**src/rtl/layer_out_serializer.sv**
```systemverilog
// Captures one layer's parallel neuron outputs and replays them as a ready/valid word stream.
// Optional arg-max tracking and REPORT state are enabled with `define MAX_FINDER_EN.
module layer_out_serializer #(
    parameter int NUM_NEURONS = 30,
    parameter int IN_W        = 16,
    parameter int DATA_W      = 16,
    parameter int IDX_W       = $clog2(NUM_NEURONS)
) (
    input  logic                        clk,
    input  logic                        rst,
    input  logic [NUM_NEURONS*IN_W-1:0] in_data,
    input  logic                        in_valid,
    output logic [DATA_W-1:0]           out_data,
    output logic                        out_valid,
    input  logic                        out_ready,
    output logic                        out_last,
    output logic [IDX_W-1:0]            out_idx,
    output logic                        busy,
    output logic                        overrun,
    output logic [IDX_W-1:0]            max_idx,
    output logic [DATA_W-1:0]           max_val,
    output logic                        max_valid
);

    typedef enum logic [1:0] {
        S_IDLE,
        S_SEND
`ifdef MAX_FINDER_EN
        , S_REPORT
`endif
    } state_t;

    localparam logic [IDX_W-1:0] LAST_IDX = IDX_W'(NUM_NEURONS - 1);

    state_t            state;
    state_t            state_next;
    logic [IDX_W-1:0]  idx;
    logic [IDX_W-1:0]  idx_inc;
    logic [DATA_W-1:0] data_q;
    logic              overrun_q;
    logic              capture;
    logic              xfer;
    logic              last_beat;
    logic [DATA_W-1:0] conv      [NUM_NEURONS];
    logic [DATA_W-1:0] frame_buf [NUM_NEURONS];

    // Width adaptation happens once at capture so the buffer already holds downstream words.
    for (genvar k = 0; k < NUM_NEURONS; k++) begin : g_conv
        if (IN_W < DATA_W) begin : g_zext
            assign conv[k] = {{(DATA_W - IN_W){1'b0}}, in_data[k*IN_W +: IN_W]};
        end else if (IN_W > DATA_W) begin : g_trunc
            assign conv[k] = in_data[k*IN_W + (IN_W - DATA_W) +: DATA_W];
        end else begin : g_pass
            assign conv[k] = in_data[k*IN_W +: IN_W];
        end
    end

    assign capture   = (state == S_IDLE) && in_valid;
    assign out_valid = (state == S_SEND);
    assign xfer      = out_valid && out_ready;
    assign last_beat = (idx == LAST_IDX);
    assign idx_inc   = idx + IDX_W'(1);
    assign out_last  = out_valid && last_beat;
    assign out_idx   = idx;
    assign out_data  = data_q;
    assign busy      = (state != S_IDLE);
    assign overrun   = overrun_q;

    always_ff @(posedge clk) begin
        if (rst) state <= S_IDLE;
        else     state <= state_next;
    end

    // NOTE: next-state is assigned a default first so no path can infer a latch.
    always_comb begin
        state_next = state;
        case (state)
            S_IDLE: if (in_valid) state_next = S_SEND;
            S_SEND: begin
                if (xfer && last_beat) begin
`ifdef MAX_FINDER_EN
                    state_next = S_REPORT;
`else
                    state_next = S_IDLE;
`endif
                end
            end
`ifdef MAX_FINDER_EN
            S_REPORT: state_next = S_IDLE;
`endif
            default: state_next = S_IDLE;
        endcase
    end

    // Word 0 goes straight from the inputs so the first beat leaves the cycle after capture.
    always_ff @(posedge clk) begin
        if (rst) begin
            idx       <= '0;
            data_q    <= '0;
            overrun_q <= 1'b0;
        end else begin
            if (in_valid && (state != S_IDLE)) overrun_q <= 1'b1;
            if (capture) begin
                idx    <= '0;
                data_q <= conv[0];
            end else if (xfer) begin
                if (last_beat) begin
                    idx <= '0;
                end else begin
                    idx    <= idx_inc;
                    data_q <= frame_buf[idx_inc];
                end
            end
        end
    end

    // NOTE: the frame buffer has no reset; it is always fully rewritten before it is read.
    always_ff @(posedge clk) begin
        if (capture) begin
            for (int k = 0; k < NUM_NEURONS; k++) frame_buf[k] <= conv[k];
        end
    end

`ifdef MAX_FINDER_EN
    logic [DATA_W-1:0] run_val;
    logic [IDX_W-1:0]  run_idx;
    logic [DATA_W-1:0] max_val_q;
    logic [IDX_W-1:0]  max_idx_q;
    logic              take;

    // Strictly greater keeps the lowest index on ties; beat 0 seeds the running maximum.
    assign take = (idx == '0) || (data_q > run_val);

    always_ff @(posedge clk) begin
        if (rst) begin
            run_val   <= '0;
            run_idx   <= '0;
            max_val_q <= '0;
            max_idx_q <= '0;
        end else if (xfer) begin
            run_val <= take ? data_q : run_val;
            run_idx <= take ? idx    : run_idx;
            if (last_beat) begin
                max_val_q <= take ? data_q : run_val;
                max_idx_q <= take ? idx    : run_idx;
            end
        end
    end

    assign max_valid = (state == S_REPORT);
    assign max_val   = max_val_q;
    assign max_idx   = max_idx_q;
`else
    assign max_valid = 1'b0;
    assign max_val   = '0;
    assign max_idx   = '0;
`endif

endmodule

```
**config.mk**
```make
export PLATFORM = ihp-sg13g2
export DESIGN_NAME = layer_out_serializer
export DESIGN_NICKNAME = d
export VERILOG_FILES = /design/src/rtl/layer_out_serializer.sv
export SDC_FILE = /design/constraint.sdc
export NUM_CORES = 1
export LEC_CHECK = 0
export ABC_CLOCK_PERIOD_IN_PS = 1700
export BUFFER_PORTS_ARGS = -buffer_cell sg13g2_buf_2
export CORE_ASPECT_RATIO = 0.9
export CORE_MARGIN = 17
export CORE_UTILIZATION = 50
export DETAILED_ROUTE_END_ITERATION = 10
export GPL_TIMING_DRIVEN = 0
export PLACE_DENSITY = 0.75
export SETUP_SLACK_MARGIN = 0.4
export SLEW_MARGIN = 20
export SYNTH_ARGS = -nofsm -noshare
export SYNTH_HDL_FRONTEND = slang
export SYNTH_SLANG_ARGS = --single-unit
```
**constraint.sdc**
```tcl
create_clock -name clk -period 1.7 [get_ports clk]
set_input_delay 0.085 -clock clk [delete_from_list [all_inputs] [get_ports clk]]
set_output_delay 0.085 -clock clk [all_outputs]
set_load 0.01 [all_outputs]
```
==> results.sh, run 1 <==
export IMPL_globalRouteOverflowTotal=0
export IMPL_violations="fanout limit"
export IMPL_period_share_pct=94.1
export IMPL_hold_slack_ns=0.0836
export IMPL_setup_violations=0
export IMPL_drt_iter0_markers=1555
export IMPL_yosysSeqAreaShare_pct=57.2
export IMPL_clk_path_buf_depth=3
export IMPL_yosys_warnings=3
export IMPL_numCtsBuffers=80
export IMPL_drc=0
export IMPL_vias_per_cell=6.06
export IMPL_fin_cells=3409
export IMPL_power_density_mw_per_mm2=501
export IMPL_diodes=0
export IMPL_io_buffers=507
export IMPL_relSlewSlack_pct=87.5
export IMPL_die_w_um=343
export IMPL_fp_dieArea_mm2=0.107
export IMPL_cts_root_buf="buf_16"
export IMPL_insertion_delay_ns=0.32
export IMPL_fin_worst_skew_ns=0.00992
export IMPL_num_vias=20671
export IMPL_die_y_um=313
export IMPL_drv_fanout=1
export IMPL_detail_route_wirelength_um=144000
export IMPL_n_tap_cell=0
export IMPL_crit_chain="buf_8, nand2_2, buf_8, xnor2_1, buf_8, buf_16, buf_16, buf_16, mux2_1, o21ai_1, or2_1, a221oi_1"
export IMPL_fin_ws_ns=0.100
export IMPL_io_pins=531
export IMPL_critPathKind="reg2reg"
export IMPL_drive_gt1_share_pct=26.5
export IMPL_final_common_cell="buf_2"
export IMPL_arrival_ns=1.77
export IMPL_critPathLaunchType="register"
export IMPL_grt_usage_pct=16.9
export IMPL_netlist_instances=1655
export IMPL_synth_area_per_cell_um2=26.0
export IMPL_ant_nets=0
export IMPL_outcome="complete, but fails checks"
export IMPL_endpoint_kind="register"
export IMPL_fin_nets=3893
export IMPL_fmax_mhz=625
export IMPL_final_cell_mix="buf_2, tiehi, dfrbpq_1, mux2_1, dlygate4sd3_1"
export IMPL_detailed_place_hpwl_um=100000
export IMPL_dp_slack_ns=-1.63
export IMPL_grt_max_degree=17
export IMPL_syn2layout_area_growth_pct=55.7
export IMPL_ys_types=35
export IMPL_worstMarginPinSlew_ns=0.314
export IMPL_place_inst=2796
export IMPL_rsz0062_at_grt="true"
export IMPL_maxCapViolations=0
export IMPL_hold_viol=0
export IMPL_wire_per_inst_um=42.3
export IMPL_crit_path_max_fanout=8
export IMPL_drv_slew=0
export IMPL_dr_pass1_iters=5
export IMPL_clock_sinks=503
export IMPL_hold_class="in2reg"
export IMPL_crit_slowest_cell="dfrbpq_2"
export IMPL_start_util_pct=50.5
export IMPL_grt_pass1_vias=21187
export IMPL_peakVddDrop_mv=28.4
export IMPL_power_mw=33.6
export IMPL_htreeDepth=4
export IMPL_antenna_found_initial=0
export IMPL_row_count=73
export IMPL_core_mm2=0.0853
export IMPL_clkTransAtPathRegs_ns=0.03
export IMPL_timing_setup_tns_ns=0
export IMPL_total_leakage_power_nw=1930
export IMPL_cts_tree="done"
export IMPL_fin_crit_ns=1.60
export IMPL_synth_seq_cells=503
export IMPL_critPathRequiredTime_ns=1.87
export IMPL_place_congestion=0.596
export IMPL_synth_area_mm2=0.0431
export IMPL_slowest_delay_ns=0.20
export IMPL_grt_pass1_wl_um=196000
final cells by class:
class                   count  area, um2
plain buffers             158       2460
tie cells                 525       3810
clock buffers              81       3670
fillers                  2812      18200
flip-flops and latches    503      24600
repair buffers           1149      15800
inverters                  20        109
multi-input cells         972      16600
clock inverters             1       5.44
metal layers:
metal   vias up  GRT usage, %  wire length, um
Metal4       16          2.56            11200
Metal3     1040          25.8            60000
Metal2    10062          40.7            72900
Metal5        -        0.0255              167
Metal1     9553             -                -
power breakdown:
group | internal, mW | switching [mW]
clock | 6.93 | 3.71
combinational | 2.72 | 1.74
sequential | 17.8 | 0.673
total | 27.5 | 6.12
synth_stat cells (all sizes together):
master,instances,area (um2)
a21o,2,25.4
a21oi,46,417
a221oi,16,232
a22oi,7,75.9
and2,3,27.2
and3,2,25.4
buf,158,1990
dfrbpq,503,24600
inv,20,109
mux2,495,8980
mux4,104,3960
nand2,68,501
nand2b,16,151
nand3,2,18.1
nand3b,1,12.7
nand4,1,10.9
nor2,34,250
nor2b,13,118
nor3,11,99.8
nor4,3,43.5
o21ai,125,1130
or2,15,136
or3,3,38.1
tiehi,1,7.26
tielo,1,7.26
xnor2,4,58.1
xor2,1,14.5
logic make-up after synthesis:
| group | Yosys count | synth area share (%) |
|---|---|---|
| other | 2 | 0.0337 |
| DFF | 503 | 57.2 |
| AOI/OAI and AO/OA | 196 | 4.37 |
| muxes | 599 | 30.0 |
| and+or+nand+nor | 172 | 3.32 |
| buffers and inverters | 178 | 4.88 |
| xor gates and xnor gates | 5 | 0.168 |
worst paths after layout:
kind                                start                  endpoint  slack (ns)  cells after the start
setup / recovery  out_idx[0]$_SDFFE_PP0P_  out_data[3]$_SDFFE_PP0P_         0.1                     12
hold / removal                  out_ready   out_idx[2]$_SDFFE_PP0P_        0.08                      5
setup reg to reg  out_idx[0]$_SDFFE_PP0P_  out_data[3]$_SDFFE_PP0P_         0.1                     12
hold reg to reg      overrun$_SDFFE_PP0P_      overrun$_SDFFE_PP0P_        0.30                      2
critical path: cells and delay by family, from the launching register on:
kind / cells / cell delay, ns
buf+inv: 6 / 0.52
flops: 1 / 0.20
mux: 1 / 0.16
compound gates: 2 / 0.27
simple gates: 2 / 0.19
xor+xnor: 1 / 0.11
sequential cells by signal, indices dropped and copies added, names as in the netlist:
name and count:
state 1, out_idx 5, out_data 16, frame_buf 480, overrun 1
metrics by stage:
step | area, um2 | util, %
CTS | 66300 | 77.7
global route | 67100 | 78.6
global placement | 51500 | 60.4
floorplan | 46900 | -
finish | 67100 | 78.6
detailed placement | 52300 | 61.3
what timing repair did:
action / CTS / global route
hold buffers: 482 / 0
gates resized for setup: 333 / 90
hold endpoints to repair: 484 / 0
pin swaps: 49 / 35
endpoints found under the setup margin: 492 / 383
setup buffers: 37 / 12
Power figures use the tool's default switching activity.
==> inputs of run 2 (changes only) <==
--- a/config.mk
+++ b/config.mk
@@ -9,12 +9,12 @@
 export BUFFER_PORTS_ARGS = -buffer_cell sg13g2_buf_2
 export CORE_ASPECT_RATIO = 0.9
 export CORE_MARGIN = 17
-export CORE_UTILIZATION = 50
+export CORE_UTILIZATION = 45
 export DETAILED_ROUTE_END_ITERATION = 10
 export GPL_TIMING_DRIVEN = 0
-export PLACE_DENSITY = 0.75
+export PLACE_DENSITY = 0.69
 export SETUP_SLACK_MARGIN = 0.4
-export SLEW_MARGIN = 20
+export SLEW_MARGIN = 0
 export SYNTH_ARGS = -nofsm -noshare
 export SYNTH_HDL_FRONTEND = slang
 export SYNTH_SLANG_ARGS = --single-unit
==> run 2 against run 1 <==
Net effect:
- via count down 4.3%
- sequential power about the same
- cell area down 0.31%
- routed wire length down 4.1%
- utilization down 8.0 points
- total power down 0.51%
- highest routed layer unchanged
- combinational power down 3%
- the run still ends with fanout limit unresolved
==> results.sh, run 2 (synthesis gave the netlist of run 1 again) <==
export IMPL_hold_depth=5
export IMPL_rsz0062_at_grt="true"
export IMPL_total_leakage_power_nw=2500
export IMPL_start_util_pct=45.5
export IMPL_clock_sinks=503
export IMPL_arrival_ns=1.81
export IMPL_diodes=0
export IMPL_die_y_um=328
export IMPL_globalRouteOverflowTotal=0
export IMPL_violations="fanout limit"
export IMPL_critPathKind="reg2reg"
export IMPL_die_w_um=360
export IMPL_nFillCells=3652
export IMPL_endpoint_kind="register"
export IMPL_ant_nets=0
export IMPL_fin_cells=3406
export IMPL_fin_worst_skew_ns=0.0109
export IMPL_htreeDepth=4
export IMPL_io_pins=531
export IMPL_reg2reg_depth=15
export IMPL_detail_route_wirelength_um=138000
export IMPL_clk_path_buf_depth=3
export IMPL_power_density_mw_per_mm2=500
export IMPL_drv_fanout=1
export IMPL_final_cell_mix="buf_2, tiehi, dfrbpq_1, mux2_1, dlygate4sd3_1"
export IMPL_place_congestion=0.586
export IMPL_r2r_end="out_data[6]$_SDFFE_PP0P_"
export IMPL_vias_per_cell=5.81
export IMPL_dr_pass1_iters=6
export IMPL_setup_violations=0
export IMPL_place_inst=2796
export IMPL_detailed_place_hpwl_um=102000
export IMPL_dp_slack_ns=-1.77
export IMPL_r2r_start="out_idx[0]$_SDFFE_PP0P_"
export IMPL_maxCapViolations=0
export IMPL_relSlewSlack_pct=88.9
export IMPL_io_buffers=507
export IMPL_n_tap_cell=0
export IMPL_cts_root_buf="buf_16"
export IMPL_drc=0
export IMPL_numCtsBuffers=80
export IMPL_peakVddDrop_mv=11.3
export IMPL_insertion_delay_ns=0.34
export IMPL_worstMarginPinSlew_ns=0.279
export IMPL_fp_dieArea_mm2=0.118
export IMPL_grt_usage_pct=14.9
export IMPL_outcome="complete, but fails checks"
export IMPL_cts_tree="done"
export IMPL_finalInstanceArea_mm2=0.0669
export IMPL_drv_slew=0
export IMPL_fin_nets=3890
export IMPL_drt_iter0_markers=1412
export IMPL_placed_cell_area_mm2=0.0523
export IMPL_fmax_mhz=612
export IMPL_clkTransAtPathRegs_ns=0.03
export IMPL_fin_ws_ns=0.0658
export IMPL_syn2layout_area_growth_pct=55.2
export IMPL_critPathRequiredTime_ns=1.88
export IMPL_grt_max_degree=17
export IMPL_critPathLaunchType="register"
export IMPL_hold_path_startpoint="out_ready"
export IMPL_grt_pass1_vias=20830
export IMPL_hold_viol=0
export IMPL_largest_register="frame_buf"
export IMPL_post_route_util_pct=70.6
export IMPL_whs_endpoint="out_idx[2]$_SDFFE_PP0P_"
export IMPL_num_vias=19781
export IMPL_drive_gt1_share_pct=26.5
export IMPL_hold_class="in2reg"
export IMPL_crit_path_max_fanout=8
export IMPL_antenna_found_initial=0
export IMPL_core_mm2=0.0947
export IMPL_wire_per_inst_um=40.6
export IMPL_final_common_cell="buf_2"
export IMPL_largest_reg_flops=480
export IMPL_grt_pass1_wl_um=189000
export IMPL_fin_crit_ns=1.63
export IMPL_period_share_pct=96.1
export IMPL_rrSetupSlack_ns=0.07
export IMPL_power_mw=33.4
export IMPL_row_count=77
==> run 2: changes by cell type in the layout (fill, tap and decap cells not counted), moves of 2 or more <==
cell	before	now
a21oi_1	27	29
a21oi_2	19	17
buf_1	66	60
buf_16	117	114
buf_2	567	585
buf_4	60	47
mux2_1	486	489
mux2_2	9	6
nor2_1	25	22
nor2_2	9	12
==> run 2: worst max path at each step <==
stage                                  startpoint                  endpoint  slack [ns]  cells after the start
final                     out_idx[0]$_SDFFE_PP0P_  out_data[6]$_SDFFE_PP0P_        0.07                     15
after global routing      out_idx[0]$_SDFFE_PP0P_  out_data[4]$_SDFFE_PP0P_        0.03                     12
after CTS                 out_idx[0]$_SDFFE_PP0P_  out_data[6]$_SDFFE_PP0P_        0.08                     12
after detailed placement  out_idx[0]$_SDFFE_PP0P_  out_data[6]$_SDFFE_PP0P_       -1.77                     12
after global placement    out_idx[0]$_SDFFE_PP0P_  out_data[6]$_SDFFE_PP0P_        0.05                      8
after floorplan           out_idx[1]$_SDFFE_PP0P_  out_data[1]$_SDFFE_PP0P_        0.42                     10
==> run 2: per-stage QoR <==
stage / hold WS, ns / setup TNS, ns
after global placement: 0.254 / 0
after floorplan: 0.181 / 0
after detailed placement: 0.231 / -75.16
after CTS: 0.0173 / 0
after global routing: 0.0512 / 0
final: 0.0866 / 0
==> run 2: final cells by class <==
class                      count  area [um2]  share of cell area, %
sequential                   503       24600                   36.9
multi-input combinational    972       16500                   24.7
timing repair buffer        1146       15600                   23.4
tie                          525        3810                   5.70
clock buffer                  81        3670                   5.49
buffer                       158        2440                   3.64
inverter                      20         109                  0.163
clock inverter                 1        5.44                0.00814
==> run 2: worst max-delay path, stage by stage (launching register included) <==
cell,delay [ns]
dfrbpq_2,0.19
buf_8,0.09
buf_2,0.09
buf_8,0.07
buf_2,0.06
and3_1,0.11
buf_2,0.08
a21o_1,0.12
buf_8,0.08
buf_8,0.08
buf_8,0.07
buf_8,0.08
o21ai_1,0.08
nand2_1,0.06
nor2_1,0.04
a221oi_1,0.17
==> run 2: repair_timing <==
| item | 4_1_cts | 5_1_grt |
|---|---|---|
| resized for setup | 340 | 67 |
| pin swaps | 37 | 34 |
| setup buffers | 36 | 10 |
| hold buffers | 482 | 0 |
| setup endpoints to repair | 492 | 362 |
| hold endpoints to repair | 484 | 0 |
==> run 2: report_power, final <==
part / switching, mW / internal (mW)
registers: 0.625 / 17.8
logic: 1.64 / 2.70
clock network: 3.71 / 6.93
total: 5.98 / 27.5
==> run 2: routing by layer <==
layer / GRT usage [%] / routed length (um) / up-vias / part of all wire [%]
Metal1: - / - / 9523 / -
Metal5: 0.106 / 485 / - / 0.35
Metal2: 36.1 / 70400 / 9487 / 51
Metal3: 23.5 / 59800 / 738 / 43
Metal4: 1.42 / 7700 / 33 / 5.6
